**src/rtl/mc_ctrl_fsm_pkg.sv**
```systemverilog
// mc_ctrl_fsm_pkg: shared state, instruction-class, select and opcode encodings for the multi-cycle controller
package mc_ctrl_fsm_pkg;
  typedef enum logic [2:0] {
    S_FETCH  = 3'd0,
    S_DECODE = 3'd1,
    S_EXEC   = 3'd2,
    S_MEM    = 3'd3,
    S_WB     = 3'd4,
    S_HALT   = 3'd5
  } state_t;
  typedef enum logic [3:0] {
    C_R, C_LW, C_SW, C_BEQ, C_BNE, C_IMM, C_J, C_JAL, C_JR, C_ILL
  } cls_t;
  localparam logic [1:0] NPC_PC4 = 2'b00, NPC_BR = 2'b01, NPC_J = 2'b10, NPC_JR = 2'b11;
  localparam logic [1:0] WD_ALU = 2'b00, WD_MDR = 2'b01, WD_PC4 = 2'b10;
  localparam logic [1:0] GPR_RD = 2'b00, GPR_RT = 2'b01, GPR_RA = 2'b10;
  localparam logic [3:0] ALU_NOP = 4'd0, ALU_ADD = 4'd1, ALU_SUB = 4'd2, ALU_AND = 4'd3,
                         ALU_OR = 4'd4, ALU_SLT = 4'd5, ALU_SLL = 4'd6, ALU_LUI = 4'd7;
  localparam logic [5:0] OP_R = 6'h00, OP_J = 6'h02, OP_JAL = 6'h03, OP_BEQ = 6'h04,
                         OP_BNE = 6'h05, OP_ADDI = 6'h08, OP_ORI = 6'h0D, OP_LUI = 6'h0F,
                         OP_LW = 6'h23, OP_SW = 6'h2B;
  localparam logic [5:0] FN_SLL = 6'h00, FN_JR = 6'h08, FN_ADD = 6'h20, FN_SUB = 6'h22,
                         FN_AND = 6'h24, FN_OR = 6'h25, FN_SLT = 6'h2A;
endpackage

```
**src/rtl/mc_ctrl_decode.sv**
```systemverilog
// mc_ctrl_decode: combinational op/funct decode into instruction class and ALU controls
module mc_ctrl_decode
  import mc_ctrl_fsm_pkg::*;
(
  input  logic [5:0] op,
  input  logic [5:0] funct,
  output cls_t       cls,
  output logic [3:0] alu_op,
  output logic       ext_op,
  output logic       alu_src
);
  always_comb begin
    cls = C_ILL;
    alu_op = ALU_NOP;
    ext_op = 1'b1;
    alu_src = 1'b0;
    case (op)
      OP_R: begin
        cls = C_R;
        case (funct)
          FN_ADD: alu_op = ALU_ADD;
          FN_SUB: alu_op = ALU_SUB;
          FN_AND: alu_op = ALU_AND;
          FN_OR:  alu_op = ALU_OR;
          FN_SLT: alu_op = ALU_SLT;
          FN_SLL: alu_op = ALU_SLL;
          FN_JR:  cls = C_JR;
          default: cls = C_ILL;
        endcase
      end
      OP_LW: begin
        cls = C_LW;
        alu_op = ALU_ADD;
        alu_src = 1'b1;
      end
      OP_SW: begin
        cls = C_SW;
        alu_op = ALU_ADD;
        alu_src = 1'b1;
      end
      OP_BEQ: begin
        cls = C_BEQ;
        alu_op = ALU_SUB;
      end
      OP_BNE: begin
        cls = C_BNE;
        alu_op = ALU_SUB;
      end
      OP_ADDI: begin
        cls = C_IMM;
        alu_op = ALU_ADD;
        alu_src = 1'b1;
      end
      OP_ORI: begin
        cls = C_IMM;
        alu_op = ALU_OR;
        alu_src = 1'b1;
        ext_op = 1'b0;
      end
      OP_LUI: begin
        cls = C_IMM;
        alu_op = ALU_LUI;
        alu_src = 1'b1;
        ext_op = 1'b0;
      end
      OP_J:   cls = C_J;
      OP_JAL: cls = C_JAL;
      default: cls = C_ILL;
    endcase
  end
endmodule

```
**src/rtl/mc_ctrl_fsm.sv**
```systemverilog
// mc_ctrl_fsm: multi-cycle MIPS control FSM with memory-ready handshake and bus timeout
module mc_ctrl_fsm
  import mc_ctrl_fsm_pkg::*;
#(
  parameter int MEM_TIMEOUT = 16
) (
  input  logic       clk,
  input  logic       rst,
  input  logic [5:0] op,
  input  logic [5:0] funct,
  input  logic       zero,
  input  logic       mem_rdy,
  output logic       PCWr,
  output logic [1:0] NPCOp,
  output logic       IRWr,
  output logic       MemRd,
  output logic       MemWr,
  output logic       IorD,
  output logic       RegWr,
  output logic [1:0] GPRSel,
  output logic [1:0] WDSel,
  output logic       ALUSrc,
  output logic       EXTOp,
  output logic [3:0] ALUOp,
  output logic       illegal,
  output logic       bus_err,
  output logic [2:0] state
);
  localparam int CW = MEM_TIMEOUT > 1 ? $clog2(MEM_TIMEOUT) : 1;
  state_t st;
  cls_t cls;
  logic [3:0] dec_alu;
  logic dec_ext, dec_src;
  logic [CW-1:0] cnt;
  logic waiting, expire;
  logic in_f, in_d, in_e, in_m, in_w, d_jmp, jal_wr, alu_hold;
  mc_ctrl_decode u_dec (
    .op(op),
    .funct(funct),
    .cls(cls),
    .alu_op(dec_alu),
    .ext_op(dec_ext),
    .alu_src(dec_src)
  );
  assign waiting = (st == S_FETCH || st == S_MEM) && !mem_rdy;
  assign expire = waiting && (MEM_TIMEOUT != 0) && cnt == CW'(MEM_TIMEOUT - 1);
  always_ff @(posedge clk or negedge rst) begin
    if (!rst) begin
      st <= S_FETCH;
      cnt <= '0;
      bus_err <= 1'b0;
    end else begin
      cnt <= waiting ? cnt + 1'b1 : '0;
      if (expire) begin
        bus_err <= 1'b1;
        st <= S_HALT;
      end else begin
        case (st)
          S_FETCH:  st <= mem_rdy ? S_DECODE : S_FETCH;
          S_DECODE: st <= (cls inside {C_J, C_JAL, C_JR, C_ILL}) ? S_FETCH : S_EXEC;
          S_EXEC:   st <= (cls inside {C_BEQ, C_BNE}) ? S_FETCH :
                          (cls inside {C_LW, C_SW}) ? S_MEM : S_WB;
          S_MEM:    st <= !mem_rdy ? S_MEM : cls == C_LW ? S_WB : S_FETCH;
          S_WB:     st <= S_FETCH;
          S_HALT:   st <= S_HALT;
          default:  st <= S_FETCH;
        endcase
      end
    end
  end
  // Decode is gated by rst so every enable drops the instant reset asserts.
  assign in_f = rst && st == S_FETCH;
  assign in_d = rst && st == S_DECODE;
  assign in_e = rst && st == S_EXEC;
  assign in_m = rst && st == S_MEM;
  assign in_w = rst && st == S_WB;
  assign d_jmp = in_d && (cls inside {C_J, C_JAL});
  assign jal_wr = in_d && cls == C_JAL;
  assign alu_hold = in_e || in_m || in_w;
  assign PCWr = (in_f && mem_rdy) || d_jmp || (in_d && cls == C_JR) ||
                (in_e && ((cls == C_BEQ && zero) || (cls == C_BNE && !zero)));
  assign NPCOp = (in_d && cls == C_JR) ? NPC_JR : d_jmp ? NPC_J :
                 (in_e && (cls inside {C_BEQ, C_BNE})) ? NPC_BR : NPC_PC4;
  assign IRWr = in_f && mem_rdy;
  assign MemRd = in_f || (in_m && cls == C_LW);
  assign MemWr = in_m && cls == C_SW;
  assign IorD = in_m;
  assign RegWr = in_w || jal_wr;
  assign GPRSel = jal_wr ? GPR_RA : (in_w && cls != C_R) ? GPR_RT : GPR_RD;
  assign WDSel = jal_wr ? WD_PC4 : (in_w && cls == C_LW) ? WD_MDR : WD_ALU;
  assign ALUOp = alu_hold ? dec_alu : ALU_NOP;
  assign ALUSrc = alu_hold && dec_src;
  assign EXTOp = alu_hold && dec_ext;
  assign illegal = in_d && cls == C_ILL;
  assign state = st;
endmodule

```
**config.mk**
```make
export PLATFORM = asap7
export DESIGN_NAME = mc_ctrl_fsm
export DESIGN_NICKNAME = d
export VERILOG_FILES = /design/src/rtl/mc_ctrl_fsm_pkg.sv /design/src/rtl/mc_ctrl_decode.sv /design/src/rtl/mc_ctrl_fsm.sv
export SDC_FILE = /design/constraint.sdc
export NUM_CORES = 1
export LEC_CHECK = 0
export ABC_AREA = 1
export BUFFER_PORTS_ARGS = -buffer_cell BUFx2_ASAP7_75t_R
export CAP_MARGIN = 20
export CORE_ASPECT_RATIO = 0.9
export CORE_UTILIZATION = 60
export CORNER = TC
export DETAILED_ROUTE_END_ITERATION = 12
export PLACE_DENSITY_LB_ADDON = 0.05
export SLEW_MARGIN = 20
export SYNTH_ARGS = -nofsm -noshare
export SYNTH_HDL_FRONTEND = slang
export SYNTH_HIERARCHICAL = 1
export SYNTH_MINIMUM_KEEP_SIZE = 0
export SYNTH_SLANG_ARGS = --single-unit
```
**constraint.sdc**
```tcl
# times in ps, capacitances in fF
create_clock -name clk -period 750 [get_ports clk]
set_input_delay 37.5 -clock clk [delete_from_list [all_inputs] [get_ports clk]]
set_output_delay 37.5 -clock clk [all_outputs]
set_load 0.5 [all_outputs]
```
---- Word level (Yosys, flattened, before mapping) ----
Cells that the tools add are included.
word-level totals
  bits in registers ....................... 8
  input bits .............................. 16
  output and inout bits ................... 23
  word-level logic and storage cells ...... 103
cells by class
  $add $sub $neg .......................... 1
  equality and inequality tests ........... 29
  multiplexer cells ....................... 23
  reductions and logical operators ........ 47
operators by type and width
  kind                count
  $eq 6x6->1 const B  7
  $pmux 4 s8          1
  $eq 6x4->1 const B  4
  $logic_and 1x1->1   22
  $pmux 4 s5          1
  $pmux 3 s6          1
  $mux 3              5
  $pmux 3 s5          1
  $eq 4x3->1 const B  3
  $eq 4x4->1 const B  3
  $eq 6x2->1 const B  2
  $eq 6x3->1 const B  2
  $logic_not 6->1     2
  $mux 2              5
  $logic_or 1x1->1    9
  $eq 4x2->1 const B  2
  $mux 4              2
  $pmux 4 s2          1
  $reduce_bool 4->1   2
  $eq 3x2->1 const B  2
  $eq 3x3->1 const B  2
  $mux 1              6
  $reduce_bool 2->1   3
  $reduce_or 3->1     2
  8 further kinds     10

---- Longest topological paths before layout ----
Gate-level depths: netlist (run 1).
  depth in word-level cells ............... 10
  mapped depth ............................ 14
  mapped depth without buffers ............ 14

---- By module ----
The synthesis (run 1) kept the hierarchy.
by module, submodules not included
  module          times used  cells an instance  area each (um^2)  seq. area each (um^2)
  mc_ctrl_fsm     1           116                13.137            3.033
  mc_ctrl_decode  1           84                 8.558             0.000

---- Worst setup path after synthesis (run 1) ----
OpenSTA, ideal clock, no wires.
  path kind ............................... input-to-output
  start ................................... input op[5]
  end ..................................... output GPRSel[1]
  data arrival time ....................... 288.6 ps
  data required time ...................... 712.5 ps
  path slack .............................. 423.9 ps
  cell stages on the path ................. 13
  buffers on the path ..................... 1
  path through ............................ NOR2x2 > NAND2x2 > NOR2x1 > NOR2x2 > AND2x2 > NAND2x1 > OAI21x1 > INVx1 > NAND2x1 > NOR2x1 > NAND2x1 > NOR2x1 > BUFx2
on the way
  word-level cells in the longest chain between the ends .. 6
  elaborated cells on any way between the ends .. 15
  those cells by class .................... 10 x eq/ne; 2 x mux; 3 x reduce/logical
RTL lines
  element                    RTL line              source
  start, declared            mc_ctrl_fsm.sv:9      input logic [5:0] op,
  $eq 6x4->1                 mc_ctrl_decode.sv:17  case (op)
  $reduce_or 3->1 (no line)  n/a
  $pmux 4 s8 (*)             mc_ctrl_decode.sv:17
  net cls[3]                 mc_ctrl_fsm.sv:31     cls_t cls;
  $eq 4x3->1 (*)             mc_ctrl_fsm.sv:78     assign jal_wr = in_d && cls == C_JAL;
  $logic_and 1x1->1 (*)      mc_ctrl_fsm.sv:78
  net jal_wr                 mc_ctrl_fsm.sv:36     logic in_f, in_d, in_e, in_m, in_w, d_jmp, jal_wr, alu_hold;
  $mux 2 (*)                 mc_ctrl_fsm.sv:89     assign GPRSel = jal_wr ? GPR_RA : (in_w && cls != C_R) ? GPR_RT : GPR_RD;
  end, declared              mc_ctrl_fsm.sv:20     output logic [1:0] GPRSel,
Mark *: on every way through the listed nets, which the timed path passes. The rest lies on a longest branch.

---- Worst setup path after layout (run 1) ----
  start ................................... input op[5]
  end ..................................... output NPCOp[0]
on the way
  word-level cells in the longest chain between the ends .. 9
  elaborated cells on any way between the ends .. 25
  those cells by class .................... 14 x eq/ne; 4 x mux; 7 x reduce/logical
RTL lines
  element                                          RTL line              source
  $eq 6x4->1                                       mc_ctrl_decode.sv:17
  $reduce_or 3->1 (no line)                        n/a
  $pmux 4 s8 (*)                                   mc_ctrl_decode.sv:17
  net cls[3]                                       mc_ctrl_fsm.sv:31
  $eq 4x2->1 / $eq 4x3->1 (equally long branches)  mc_ctrl_fsm.sv:83     (in_e && (cls inside {C_BEQ, C_BNE})) ? NPC_BR : NPC_PC4;
  $reduce_bool 2->1                                mc_ctrl_fsm.sv:83
  $logic_and 1x1->1                                mc_ctrl_fsm.sv:83
  $mux 1                                           mc_ctrl_fsm.sv:83
  $mux 2                                           mc_ctrl_fsm.sv:82     assign NPCOp = (in_d && cls == C_JR) ? NPC_JR : d_jmp ? NPC_J :
  $mux 2 (*)                                       mc_ctrl_fsm.sv:82
  end, declared                                    mc_ctrl_fsm.sv:14     output logic [1:0] NPCOp,
Marked as above.

==> report_table.html, run 1 <==
<table>
<tr><th>Metric</th><th>Value</th></tr>
<tr><th colspan="2">Status</th></tr>
<tr><td>Result of the run</td><td>completed</td></tr>
<tr><th colspan="2">STA</th></tr>
<tr><td>Max-slew headroom at the worst pin</td><td>73.5%</td></tr>
<tr><td>Count of pins over their slew limit</td><td>0</td></tr>
<tr><td>Portion of the clock cycle consumed by the worst path in the final layout</td><td>49.7%</td></tr>
<tr><td>Slew at the pin with the worst max-slew slack</td><td>85.0 ps</td></tr>
<tr><td>Number of setup violations in the final report</td><td>0</td></tr>
<tr><td>Min Tclk post-route</td><td>373 ps</td></tr>
<tr><td>Fmax</td><td>2680 MHz</td></tr>
<tr><td>Maximum clock skew at final layout</td><td>2.57 ps</td></tr>
<tr><td>Setup tns final</td><td>0 ps</td></tr>
<tr><td>Final setup slack of the worst path</td><td>377 ps</td></tr>
<tr><td>RSZ-0062 raised after global routing</td><td>no</td></tr>
<tr><td>Hold Vio Cnt, Final</td><td>0</td></tr>
<tr><td>Worst hold slack</td><td>14.0 ps</td></tr>
<tr><th colspan="2">GRT</th></tr>
<tr><td>Pin count of the biggest net entering global routing</td><td>12</td></tr>
<tr><td>Overall track demand over capacity in global routing</td><td>7.25%</td></tr>
<tr><td>Via count of the first global-routing pass</td><td>1591</td></tr>
<tr><td>Wire length of the first global-routing pass</td><td>628 um</td></tr>
<tr><td>GRT overflow</td><td>0</td></tr>
<tr><th colspan="2">Critical path</th></tr>
<tr><td>Start of the worst register-to-register path</td><td>state[2]</td></tr>
<tr><td>Cell repeated most along the worst path</td><td>NOR2x1</td></tr>
<tr><td>Kind of end point of the critical path</td><td>primary output</td></tr>
<tr><td>Buf+Inv Stages, Crit Path</td><td>3</td></tr>
<tr><td>Origin of the worst setup path</td><td>op[5]</td></tr>
<tr><td>Kind of start point of the critical path</td><td>input pin</td></tr>
<tr><td>Critical Path Max Stage Delay</td><td>33 ps</td></tr>
<tr><td>Worst-case register-to-register setup slack</td><td>510 ps</td></tr>
<tr><td>Crit path arrival time</td><td>335 ps</td></tr>
<tr><td>Cell family contributing the most delay on the critical path</td><td>simple AND/OR/NAND/NOR gates</td></tr>
<tr><td>Slowest stage cell on the critical path</td><td>NAND2x1</td></tr>
<tr><td>Crit Path Max Fanout</td><td>5</td></tr>
<tr><td>Critical setup path kind</td><td>input pin to primary output</td></tr>
<tr><td>Data required time of the critical path</td><td>713 ps</td></tr>
<tr><td>Ordered list of cells on the worst path</td><td>BUFx2, NOR2x2, NAND2x2, NOR2x1, NOR2x2, AND2x2, NAND2x1, OAI21x1, INVx1, NAND2x1, NOR2x1, NOR2x1, NOR2x1, AO21x1, BUFx2</td></tr>
<tr><th colspan="2">Min path</th></tr>
<tr><td>Worst min path class</td><td>input pin to async pin</td></tr>
<tr><th colspan="2">Clock tree</th></tr>
<tr><td>Clock Root Buffer</td><td>BUFx2</td></tr>
<tr><td>Sink Count</td><td>8</td></tr>
<tr><td>Number of CTS-inserted buffers</td><td>3</td></tr>
<tr><td>Worst-skew pair later-pin latency</td><td>37 ps</td></tr>
<tr><td>CTS H-tree lvls</td><td>1</td></tr>
<tr><td>Max clock buf depth</td><td>2</td></tr>
<tr><td>CTS tree</td><td>done</td></tr>
<tr><td>Number of buffers inserted to repair setup after CTS</td><td>0</td></tr>
<tr><td>Clock-pin slew of the registers on the worst-case setup and hold paths</td><td>16 ps</td></tr>
<tr><td>Post-CTS resize count</td><td>0</td></tr>
<tr><th colspan="2">Place</th></tr>
<tr><td>Post-placement worst setup slack</td><td>378 ps</td></tr>
<tr><td>Total half-perimeter wirelength after legalization and detailed placement</td><td>323 um</td></tr>
<tr><td>Gpl congestion</td><td>0.489</td></tr>
<tr><td>Number of input and output port buffers inserted</td><td>37</td></tr>
<tr><th colspan="2">Synthesis</th></tr>
<tr><td>Post-synthesis cell count</td><td>200</td></tr>
<tr><td>Netlist Area Pre-Place</td><td>21.7 um2</td></tr>
<tr><td>Register bit count reported by yosys</td><td>8</td></tr>
<tr><td>Portion of the post-synthesis area used by sequential elements</td><td>14.0%</td></tr>
<tr><td>Avg Inst Size Synth</td><td>0.108 um2</td></tr>
<tr><td>Warnings, synthesis</td><td>33</td></tr>
<tr><td>Post-synth cell types</td><td>29</td></tr>
<tr><th colspan="2">Floorplanning</th></tr>
<tr><td>Number of I/O pins</td><td>39</td></tr>
<tr><td>Die area</td><td>64.2 um2</td></tr>
<tr><td>Die X-Extent</td><td>8.34 um</td></tr>
<tr><td>Area of the placeable core</td><td>33.8 um2</td></tr>
<tr><td>FP Rows</td><td>20</td></tr>
<tr><td>Initial cell density of the core</td><td>64.1%</td></tr>
<tr><td>Overall die height</td><td>7.70 um</td></tr>
<tr><th colspan="2">Final layout</th></tr>
<tr><td>Most frequent standard cell in the layout excluding fill and tap cells</td><td>BUFx2</td></tr>
<tr><td>Share of the core filled with cells in the final layout</td><td>75.6%</td></tr>
<tr><td>Antenna cells</td><td>0</td></tr>
<tr><td>Layout overhead on the synthesized area</td><td>17.9%</td></tr>
<tr><td>Fraction of final layout cells with drive strength greater than 1</td><td>37.9%</td></tr>
<tr><td>Total Nets Final</td><td>261</td></tr>
<tr><td>Commonest non-fill, non-tap cells in the layout</td><td>41 x BUFx2, 35 x NOR2x1, 28 x INVx1</td></tr>
<tr><th colspan="2">Power and ir drop</th></tr>
<tr><td>Worst IR drop on VDD</td><td>1.08 mV</td></tr>
<tr><td>Leakage power total</td><td>0.0214 uW</td></tr>
<tr><td>PwrDens</td><td>2930 nW/um2</td></tr>
<tr><th colspan="2">Drt</th></tr>
<tr><td>Drt total wl</td><td>350 um</td></tr>
<tr><td>Number of design-rule violations left by the first detailed-router iteration</td><td>19</td></tr>
<tr><td>TritonRoute pass-1 iters</td><td>2</td></tr>
<tr><td>Routed length per placed instance</td><td>1.24 um</td></tr>
<tr><td>Remaining routing DRC violations</td><td>0</td></tr>
<tr><td>Via density</td><td>5.65</td></tr>
<tr><td>Total vias in the final route</td><td>1598</td></tr>
<tr><td>Remaining antenna violation count after routing</td><td>0</td></tr>
<tr><th colspan="2">Job</th></tr>
<tr><td>Maximum capacitance violations</td><td>0</td></tr>
</table>
==> state kept, by name, summed over array words and instances, names as in the netlist <==
| name | flops |
|---|---|
| bus_err | 1 |
| state | 3 |
| cnt | 4 |
==> synth_stat cells <==
cell type	instances	area share [%]
TIELOx1	1	0.20
BUFx3	1	0.40
NOR3x1	4	3.0
INVx3	2	0.67
OA21x2	5	2.4
BUFx12f	1	1.2
NAND3x2	2	2.7
XOR2x2	1	0.74
BUFx2	3	1.0
AOI21x1	6	3.2
NOR2x2	9	6.0
NAND3x1	11	8.1
TIEHIx1	1	0.20
NAND2x1	26	10
AND3x1	6	2.4
DFFASRHQNx1	8	14
OAI22x1	1	0.67
INVx5	1	0.47
AO21x1	1	0.40
NOR2x1	35	14
OR3x1	4	1.6
OR2x2	1	0.40
INVx1	28	5.6
AND2x2	16	6.5
OAI21x1	11	5.9
INVx4	1	0.40
NAND2x2	8	5.4
INVx2	5	1.3
AND4x1	1	0.47
==> cells by family (layout without fill, tap and decap cells) <==
| family | Yosys count | count (layout) | synth area share, % |
|---|---|---|---|
| other | 2 | 9 | 0.403 |
| AND/OR/NAND/NOR | 123 | 123 | 61.2 |
| AO/OA/AOI/OAI | 24 | 24 | 12.6 |
| XOR/XNOR | 1 | 1 | 0.739 |
| flip-flops | 8 | 8 | 14.0 |
| buffers and inverters | 42 | 78 | 11.2 |
==> final timing paths <==
path | endpoint | cells past startpoint
worst max-delay path | NPCOp[0] | 15
max in group asynchronous | state[0] | 2
worst min register to register | bus_err | 1
min in group clk | state[2] | 3
worst max register to register | state[1] | 5
worst min-delay path | cnt[2] | 2
==> metrics by stage <==
step | power [uW] | std cells | instance area, um2
final | 75.1 | 283 | 25.6
after global routing | 78.4 | 283 | 25.6
after CTS | 75.4 | 283 | 25.6
after detailed placement | 67.2 | 279 | 25.3
after global placement | 67.1 | 279 | 25.3
after floorplan | 59.1 | 207 | 22.0
==> metal layers <==
| layer | routed length (um) | global-route usage, % | vias up |
|---|---|---|---|
| M1 | - | - | 685 |
| M2 | 144 | 16.9 | 830 |
| M3 | 159 | 14.4 | 63 |
| M4 | 32 | 2.16 | 20 |
| M5 | 13 | 1.71 | 0 |
| M6 | 0 | 0 | 0 |
| M7 | 0 | 0 | - |
==> power by group <==
part | internal, uW | switching [uW]
clock network | 4.09 | 4.07
logic | 19.2 | 28.0
registers | 14.1 | 5.55
==> what timing repair did <==
action,in CTS,in global routing
hold endpoints to repair,6,0
endpoints found under the setup margin,0,0
hold buffers,1,0
==> area by class of cell <==
| cell class | instances | area, um2 |
|---|---|---|
| Clock buffer | 3 | 0.219 |
| Timing Repair Buffer | 38 | 2.77 |
| Sequential cell | 8 | 3.03 |
| Multi-Input combinational cell | 148 | 16.2 |
| Tap cell | 40 | 1.17 |
| Fill cell | 209 | 8.24 |
| Tie cell | 9 | 0.394 |
| Inverter | 37 | 1.85 |
Note: power is estimated with default switching activity, not from simulation.
==> inputs of run 2 (changes only) <==
- CORE_UTILIZATION: 60 -> 55
- clock period: 750 -> 370 ps (I/O delays scaled with it)
==> run 2 against run 1 <==
Net effect: clock skew fell by 0.73 ps; wire length decreased by 2.3%; via count fell by 2.3%; design area up 0.51%; clock power rose by 99%; total power grew 100%; cell count increased by 1.1%; setup slack lost 340 ps.
==> report_table.html, run 2 (synthesized netlist as in run 1, its figures left out) <==
<table>
<tr><th>Metric</th><th>Value</th></tr>
<tr><th colspan="2">Final layout</th></tr>
<tr><td>Largest reg by FF count</td><td>cnt</td></tr>
<tr><td>Flip-flop count of the largest register after layout</td><td>4 (unchanged)</td></tr>
<tr><td>Antenna cells</td><td>0 (unchanged)</td></tr>
<tr><td>Most frequent standard cell in the layout excluding fill and tap cells</td><td>BUFx2</td></tr>
<tr><td>Layout overhead on the synthesized area</td><td>18.5%</td></tr>
<tr><td>Commonest non-fill, non-tap cells in the layout</td><td>42 x BUFx2, 35 x NOR2x1, 28 x INVx1</td></tr>
<tr><td>Final standard cell area without fillers</td><td>25.7 um2 (+0.51%)</td></tr>
<tr><td>Total Nets Final</td><td>262 (+0.38%)</td></tr>
<tr><td>Fraction of final layout cells with drive strength greater than 1</td><td>38.1% (+0.25 points)</td></tr>
<tr><th colspan="2">Power and ir drop</th></tr>
<tr><td>PwrDens</td><td>5900 nW/um2 (+100%)</td></tr>
<tr><td>Leakage power total</td><td>0.0215 uW (+0.32%)</td></tr>
<tr><td>Worst IR drop on VDD</td><td>2.45 mV (+130%)</td></tr>
<tr><th colspan="2">Floorplanning</th></tr>
<tr><td>Die area</td><td>68.6 um2 (+6.8%)</td></tr>
<tr><td>FP Rows</td><td>21 (+5.0%)</td></tr>
<tr><td>Number of I/O pins</td><td>39 (unchanged)</td></tr>
<tr><td>Die X-Extent</td><td>8.62 um (+3.4%)</td></tr>
<tr><td>Area of the placeable core</td><td>37.4 um2 (+10%)</td></tr>
<tr><td>Overall die height</td><td>7.96 um (+3.3%)</td></tr>
<tr><td>Initial cell density of the core</td><td>58.1% (-6.1 points)</td></tr>
<tr><th colspan="2">STA</th></tr>
<tr><td>Fmax</td><td>2980 MHz</td></tr>
<tr><td>RSZ-0062 raised after global routing</td><td>no</td></tr>
<tr><td>Number of setup violations in the final report</td><td>0 (unchanged)</td></tr>
<tr><td>Final setup slack of the worst path</td><td>34.1 ps (-343 ps)</td></tr>
<tr><td>Max-slew headroom at the worst pin</td><td>73.9% (+0.41 points)</td></tr>
<tr><td>Min Tclk post-route</td><td>336 ps</td></tr>
<tr><td>Count of pins over their slew limit</td><td>0 (unchanged)</td></tr>
<tr><td>Slew at the pin with the worst max-slew slack</td><td>83.6 ps (-1.33 ps)</td></tr>
<tr><td>Worst hold slack</td><td>13.6 ps (-0.464 ps)</td></tr>
<tr><td>Maximum clock skew at final layout</td><td>1.84 ps (-0.731 ps)</td></tr>
<tr><td>Hold Vio Cnt, Final</td><td>0 (unchanged)</td></tr>
<tr><td>Portion of the clock cycle consumed by the worst path in the final layout</td><td>90.8%</td></tr>
<tr><td>Setup tns final</td><td>0 ps (unchanged)</td></tr>
<tr><th colspan="2">Status</th></tr>
<tr><td>Result of the run</td><td>completed</td></tr>
<tr><th colspan="2">Critical path</th></tr>
<tr><td>Critical Path Max Stage Delay</td><td>29 ps (-3 ps)</td></tr>
<tr><td>Critical setup path kind</td><td>input pin to primary output</td></tr>
<tr><td>Kind of end point of the critical path</td><td>primary output</td></tr>
<tr><td>Reg2Reg Depth</td><td>5 (unchanged)</td></tr>
<tr><td>Cell repeated most along the worst path</td><td>NAND2x2</td></tr>
<tr><td>Buf+Inv Stages, Crit Path</td><td>4 (+1)</td></tr>
<tr><td>Kind of start point of the critical path</td><td>input pin</td></tr>
<tr><td>Worst-case register-to-register setup slack</td><td>131 ps (-379 ps)</td></tr>
<tr><td>Ordered list of cells on the worst path</td><td>BUFx2, NOR2x2, NAND2x2, INVx3, NAND2x2, NAND2x2, NOR2x2, NOR2x1, NAND2x2, INVx1, NOR2x1, NAND2x1, NOR2x1, OA21x2, BUFx2</td></tr>
<tr><td>Cell family contributing the most delay on the critical path</td><td>simple AND/OR/NAND/NOR gates</td></tr>
<tr><td>Path length in cells of the critical path</td><td>15 (unchanged)</td></tr>
<tr><td>Slowest stage cell on the critical path</td><td>INVx1</td></tr>
<tr><td>Data required time of the critical path</td><td>352 ps (-361 ps)</td></tr>
<tr><td>Crit Path Max Fanout</td><td>5 (unchanged)</td></tr>
<tr><td>Crit path arrival time</td><td>317 ps (-18 ps)</td></tr>
<tr><th colspan="2">Clock tree</th></tr>
<tr><td>Number of CTS-inserted buffers</td><td>3 (unchanged)</td></tr>
<tr><td>Number of buffers inserted to repair setup after CTS</td><td>0 (unchanged)</td></tr>
<tr><td>Post-CTS resize count</td><td>0 (unchanged)</td></tr>
<tr><td>CTS H-tree lvls</td><td>1 (unchanged)</td></tr>
<tr><td>Max clock buf depth</td><td>2 (unchanged)</td></tr>
<tr><td>Clock-pin slew of the registers on the worst-case setup and hold paths</td><td>15 ps (about the same)</td></tr>
<tr><td>Sink Count</td><td>8 (unchanged)</td></tr>
<tr><td>CTS tree</td><td>done</td></tr>
<tr><td>Worst-skew pair later-pin latency</td><td>36 ps (about the same)</td></tr>
<tr><td>Clock Root Buffer</td><td>BUFx2</td></tr>
<tr><td>Post-CTS Hold Buffers</td><td>2 (+1)</td></tr>
<tr><th colspan="2">Min path</th></tr>
<tr><td>Hold Path Cell Cnt</td><td>3</td></tr>
<tr><td>Worst min path class</td><td>input pin to flip-flop</td></tr>
<tr><th colspan="2">Drt</th></tr>
<tr><td>Remaining antenna violation count after routing</td><td>0 (unchanged)</td></tr>
<tr><td>Routed length per placed instance</td><td>1.20 um (-3.3%)</td></tr>
<tr><td>TritonRoute pass-1 iters</td><td>2 (unchanged)</td></tr>
<tr><td>Via density</td><td>5.46 (-3.3%)</td></tr>
<tr><td>Drt total wl</td><td>342 um (-2.3%)</td></tr>
<tr><td>Number of design-rule violations left by the first detailed-router iteration</td><td>7 (-12)</td></tr>
<tr><td>Total vias in the final route</td><td>1562 (-2.3%)</td></tr>
<tr><td>Remaining routing DRC violations</td><td>0 (unchanged)</td></tr>
<tr><th colspan="2">Job</th></tr>
<tr><td>Maximum capacitance violations</td><td>0 (unchanged)</td></tr>
<tr><th colspan="2">Place</th></tr>
<tr><td>Total half-perimeter wirelength after legalization and detailed placement</td><td>314 um (-3.1%)</td></tr>
<tr><td>Post-placement worst setup slack</td><td>34.7 ps (-343 ps)</td></tr>
<tr><td>Number of input and output port buffers inserted</td><td>37 (unchanged)</td></tr>
<tr><td>Gpl congestion</td><td>0.509 (+4.0%)</td></tr>
<tr><td>Area of placed instances</td><td>25.4 um2 (+0.23%)</td></tr>
<tr><th colspan="2">GRT</th></tr>
<tr><td>Pin count of the biggest net entering global routing</td><td>9 (-3)</td></tr>
<tr><td>Overall track demand over capacity in global routing</td><td>6.65% (-0.59 points)</td></tr>
<tr><td>Wire length of the first global-routing pass</td><td>611 um (-2.7%)</td></tr>
<tr><td>Via count of the first global-routing pass</td><td>1562 (-1.8%)</td></tr>
<tr><td>GRT overflow</td><td>0 (unchanged)</td></tr>
</table>
[run 2: cell types whose count changed in the layout (fill, tap and decap cells not counted)]
cell | before | now
BUFx2 | 41 | 42
[run 2: metrics by stage]
step	instances	utilization [%]	power [uW]
6_report	286	68.9	152
5_1_grt	286	68.9	159
4_1_cts	286	68.9	153
3_5_place_dp	281	67.9	136
3_3_place_gp	281	67.9	136
2_1_floorplan	207	-	120
[run 2: layout make-up]
type,instances,area [um2]
multi-input combinational,148,16.2
fill,254,11.6
sequential,8,3.03
timing repair buffer,39,2.84
inverter,37,1.85
tap,42,1.22
tie,9,0.394
clock buffer,3,0.219
[run 2: worst paths after layout]
kind	to	startpoint
worst min-delay path	state[2]	mem_rdy
worst max-delay path	MemRd	op[5]
worst max register to register	state[1]	state[2]
min in group asynchronous	state[2]	rst
worst min register to register	bus_err	bus_err
max in group asynchronous	cnt[0]	rst
[run 2: worst min-delay path: stages]
cell	delay (ps)
BUFx2	22
AOI21x1	14
NAND3x1	9
[run 2: routing by layer]
metal / GRT usage (%) / vias to the layer above / wire, um
M4: 1.41 / 21 / 24
M6: 0 / 0 / 0
M1: - / 687 / -
M5: 1.86 / 0 / 15
M3: 13.7 / 78 / 154
M7: 0 / - / 0
M2: 15.3 / 776 / 148
[run 2: power breakdown]
| group | internal, uW | switching (uW) | total [uW] | leakage [uW] |
|---|---|---|---|---|
| clock | 8.27 | 7.94 | 16.2 | 0.000205 |
| sequential | 28.6 | 11.3 | 40.0 | 0.00126 |
| combinational | 39.2 | 56.4 | 95.6 | 0.0200 |
| total | 76.1 | 75.6 | 152 | 0.0215 |
==> inputs of run 3 (changes only) <==
- CORE_UTILIZATION: 55 -> 57
- CTS_BUF_LIST: not set -> BUFx8_ASAP7_75t_R
==> run 3 against run 2 <==
Net effect: register-to-register slack improved by 2 ps; sequential cell count unchanged; sequential power barely moved; setup slack gained 1.5 ps; die area shrank 2.7%; wire length up 4.7%; design area up 1.2%; clock power grew 120%; cell count is the same; non-clock buffer count stayed put; total power increased by 13%; critical path depth fell by 1.
==> report_table.html, run 3 (synthesized netlist as in run 1, its figures left out) <==
<table>
<tr><th>Metric</th><th>Value</th></tr>
<tr><th colspan="2">Clock tree</th></tr>
<tr><td>Number of CTS-inserted buffers</td><td>3 (unchanged)</td></tr>
<tr><td>Post-CTS resize count</td><td>0 (unchanged)</td></tr>
<tr><td>Clock Root Buffer</td><td>BUFx8</td></tr>
<tr><td>Sink Count</td><td>8 (unchanged)</td></tr>
<tr><td>CTS H-tree lvls</td><td>1 (unchanged)</td></tr>
<tr><td>Worst-skew pair later-pin latency</td><td>41 ps (+5 ps)</td></tr>
<tr><td>Number of buffers inserted to repair setup after CTS</td><td>0 (unchanged)</td></tr>
<tr><td>Post-CTS Hold Buffers</td><td>2 (unchanged)</td></tr>
<tr><td>Max clock buf depth</td><td>2 (unchanged)</td></tr>
<tr><td>CTS tree</td><td>done</td></tr>
<tr><td>Clock-pin slew of the registers on the worst-case setup and hold paths</td><td>10 ps (-5 ps)</td></tr>
<tr><th colspan="2">Floorplanning</th></tr>
<tr><td>Overall die height</td><td>7.85 um (-1.3%)</td></tr>
<tr><td>Initial cell density of the core</td><td>59.5% (+1.5 points)</td></tr>
<tr><td>Number of I/O pins</td><td>39 (unchanged)</td></tr>
<tr><td>Die area</td><td>66.8 um2 (-2.7%)</td></tr>
<tr><td>Die X-Extent</td><td>8.50 um (-1.4%)</td></tr>
<tr><td>FP Rows</td><td>21 (unchanged)</td></tr>
<tr><td>Area of the placeable core</td><td>36.4 um2 (-2.5%)</td></tr>
<tr><th colspan="2">Critical path</th></tr>
<tr><td>Crit Path Max Fanout</td><td>5 (unchanged)</td></tr>
<tr><td>Reg2Reg Capture Point</td><td>state[1]</td></tr>
<tr><td>Critical setup path kind</td><td>input pin to primary output</td></tr>
<tr><td>Data required time of the critical path</td><td>352 ps (about the same)</td></tr>
<tr><td>Crit path arrival time</td><td>316 ps (about the same)</td></tr>
<tr><td>Worst-case register-to-register setup slack</td><td>133 ps (+2 ps)</td></tr>
<tr><td>Start of the worst register-to-register path</td><td>state[2]</td></tr>
<tr><td>Kind of start point of the critical path</td><td>input pin</td></tr>
<tr><td>Reg2Reg Depth</td><td>5 (unchanged)</td></tr>
<tr><td>Kind of end point of the critical path</td><td>primary output</td></tr>
<tr><th colspan="2">Final layout</th></tr>
<tr><td>Commonest non-fill, non-tap cells in the layout</td><td>39 x BUFx2, 35 x NOR2x1, 28 x INVx1</td></tr>
<tr><td>Largest reg by FF count</td><td>cnt</td></tr>
<tr><td>Fraction of final layout cells with drive strength greater than 1</td><td>38.1% (unchanged)</td></tr>
<tr><td>Share of the core filled with cells in the final layout</td><td>71.4% (+2.6 points)</td></tr>
<tr><td>Total Nets Final</td><td>262 (unchanged)</td></tr>
<tr><td>Most frequent standard cell in the layout excluding fill and tap cells</td><td>BUFx2</td></tr>
<tr><td>Layout overhead on the synthesized area</td><td>20.0%</td></tr>
<tr><td># fillers</td><td>238 (-6.3%)</td></tr>
<tr><td>Flip-flop count of the largest register after layout</td><td>4 (unchanged)</td></tr>
<tr><td>Post-route insts no fill</td><td>286 (unchanged)</td></tr>
<tr><td>Final standard cell area without fillers</td><td>26.0 um2 (+1.2%)</td></tr>
<tr><td>Antenna cells</td><td>0 (unchanged)</td></tr>
<tr><th colspan="2">STA</th></tr>
<tr><td>Count of pins over their slew limit</td><td>0 (unchanged)</td></tr>
<tr><td>Maximum clock skew at final layout</td><td>0.793 ps (-1.04 ps)</td></tr>
<tr><td>Worst hold slack</td><td>12.0 ps (-1.61 ps)</td></tr>
<tr><td>RSZ-0062 raised after global routing</td><td>no</td></tr>
<tr><td>Max-slew headroom at the worst pin</td><td>73.8% (about the same)</td></tr>
<tr><td>Number of setup violations in the final report</td><td>0 (unchanged)</td></tr>
<tr><td>Fmax</td><td>2990 MHz (+0.44%)</td></tr>
<tr><td>Setup tns final</td><td>0 ps (unchanged)</td></tr>
<tr><td>Hold Vio Cnt, Final</td><td>0 (unchanged)</td></tr>
<tr><td>Slew at the pin with the worst max-slew slack</td><td>83.8 ps (+0.175 ps)</td></tr>
<tr><td>Portion of the clock cycle consumed by the worst path in the final layout</td><td>90.4% (-0.40 points)</td></tr>
<tr><td>Min Tclk post-route</td><td>334 ps (-1.48 ps)</td></tr>
<tr><th colspan="2">Place</th></tr>
<tr><td>Number of cells after detailed placement</td><td>281 (unchanged)</td></tr>
<tr><td>Total half-perimeter wirelength after legalization and detailed placement</td><td>324 um (+3.4%)</td></tr>
<tr><td>Area of placed instances</td><td>25.4 um2 (unchanged)</td></tr>
<tr><td>Gpl congestion</td><td>0.502 (-1.4%)</td></tr>
<tr><td>Number of input and output port buffers inserted</td><td>37 (unchanged)</td></tr>
<tr><th colspan="2">Min path</th></tr>
<tr><td>Start point of the worst hold path</td><td>mem_rdy</td></tr>
<tr><td>Worst Hold Endpoint</td><td>state[2]</td></tr>
<tr><td>Worst min path class</td><td>input pin to flip-flop</td></tr>
<tr><td>Hold Path Cell Cnt</td><td>3 (unchanged)</td></tr>
<tr><th colspan="2">Power and ir drop</th></tr>
<tr><td>PwrDens</td><td>6620 nW/um2 (+12%)</td></tr>
<tr><td>Leakage power total</td><td>0.0220 uW (+2.4%)</td></tr>
<tr><td>Worst IR drop on VDD</td><td>2.79 mV (+14%)</td></tr>
<tr><th colspan="2">Drt</th></tr>
<tr><td>Number of design-rule violations left by the first detailed-router iteration</td><td>18 (+11)</td></tr>
<tr><td>Drt total wl</td><td>358 um (+4.7%)</td></tr>
<tr><td>Via density</td><td>5.66 (+3.6%)</td></tr>
<tr><td>Remaining antenna violation count after routing</td><td>0 (unchanged)</td></tr>
<tr><td>Total vias in the final route</td><td>1618 (+3.6%)</td></tr>
<tr><td>Routed length per placed instance</td><td>1.25 um (+4.7%)</td></tr>
<tr><td>Remaining routing DRC violations</td><td>0 (unchanged)</td></tr>
<tr><td>TritonRoute pass-1 iters</td><td>2 (unchanged)</td></tr>
<tr><th colspan="2">GRT</th></tr>
<tr><td>M2 global-route usage</td><td>16.1% (+0.79 points)</td></tr>
<tr><td>GRT Max-Usage Layer</td><td>M2</td></tr>
<tr><td>GRT M4 Usage</td><td>1.87% (+0.46 points)</td></tr>
<tr><td>Wire length of the first global-routing pass</td><td>630 um (+3.1%)</td></tr>
<tr><td>M3 track utilization from global routing</td><td>14.7% (+1.0 points)</td></tr>
<tr><td>Overall track demand over capacity in global routing</td><td>7.17% (+0.52 points)</td></tr>
<tr><td>Via count of the first global-routing pass</td><td>1560 (-0.13%)</td></tr>
<tr><td>GRT overflow</td><td>0 (unchanged)</td></tr>
<tr><td>Pin count of the biggest net entering global routing</td><td>9 (unchanged)</td></tr>
<tr><th colspan="2">Job</th></tr>
<tr><td>Maximum capacitance violations</td><td>0 (unchanged)</td></tr>
<tr><th colspan="2">Status</th></tr>
<tr><td>Result of the run</td><td>completed</td></tr>
</table>
==> run 3: cell types whose count changed in the layout (fill, tap and decap cells not counted) <==
cell,before,now
BUFx8,0,3
BUFx2,42,39
==> run 3: metrics by stage <==
| stage | total power, uW | setup WS, ps |
|---|---|---|
| floorplan | 120 | 81.9 |
| global placement | 136 | 35.4 |
| detailed placement | 136 | 35.1 |
| CTS | 173 | 34.6 |
| global route | 179 | 18.4 |
| finish | 172 | 35.6 |
==> run 3: where the power goes <==
group          switching [uW]  internal [uW]  leakage, uW
clock network            8.90           27.3     0.000716
logic                    56.6           39.2       0.0200
registers                11.4           28.7      0.00126
total                    76.9           95.3       0.0220
==> run 3: final cells by class <==
cell class / instances / area (um2) / area share, %
inverter: 37 / 1.85 / 7.11
timing repair buffer: 39 / 2.84 / 10.9
tie: 9 / 0.394 / 1.51
sequential: 8 / 3.03 / 11.7
tap: 42 / 1.22 / 4.71
clock buffer: 3 / 0.525 / 2.02
multi-input combinational: 148 / 16.2 / 62.1
==> run 3: routing by layer <==
layer | part of all wire [%] | up-vias | wire length, um
M5 | 4.7 | 0 | 17
M7 | 0 | - | 0
M6 | 0 | 0 | 0
M2 | 39 | 832 | 138
M1 | - | 687 | -
M3 | 47 | 75 | 167
M4 | 9.8 | 24 | 35
==> run 3: critical path: stages <==
cell,delay [ps]
BUFx2,19
NOR2x2,25
NAND2x2,26
NOR2x1,22
NOR2x2,16
AND2x2,22
NAND2x1,10
OAI21x1,11
INVx1,21
NAND2x1,29
NOR2x1,30
NAND2x1,26
NOR2x1,16
BUFx2,23
==> run 3: how the worst max path moves through the flow <==
stage | from | end | depth (start not counted)
finish | op[5] | WDSel[1] | 14
detailed placement | op[5] | GPRSel[1] | 14
global route | op[1] | GPRSel[1] | 14
floorplan | op[5] | GPRSel[1] | 13
CTS | op[5] | GPRSel[1] | 14
global placement | op[5] | WDSel[1] | 14
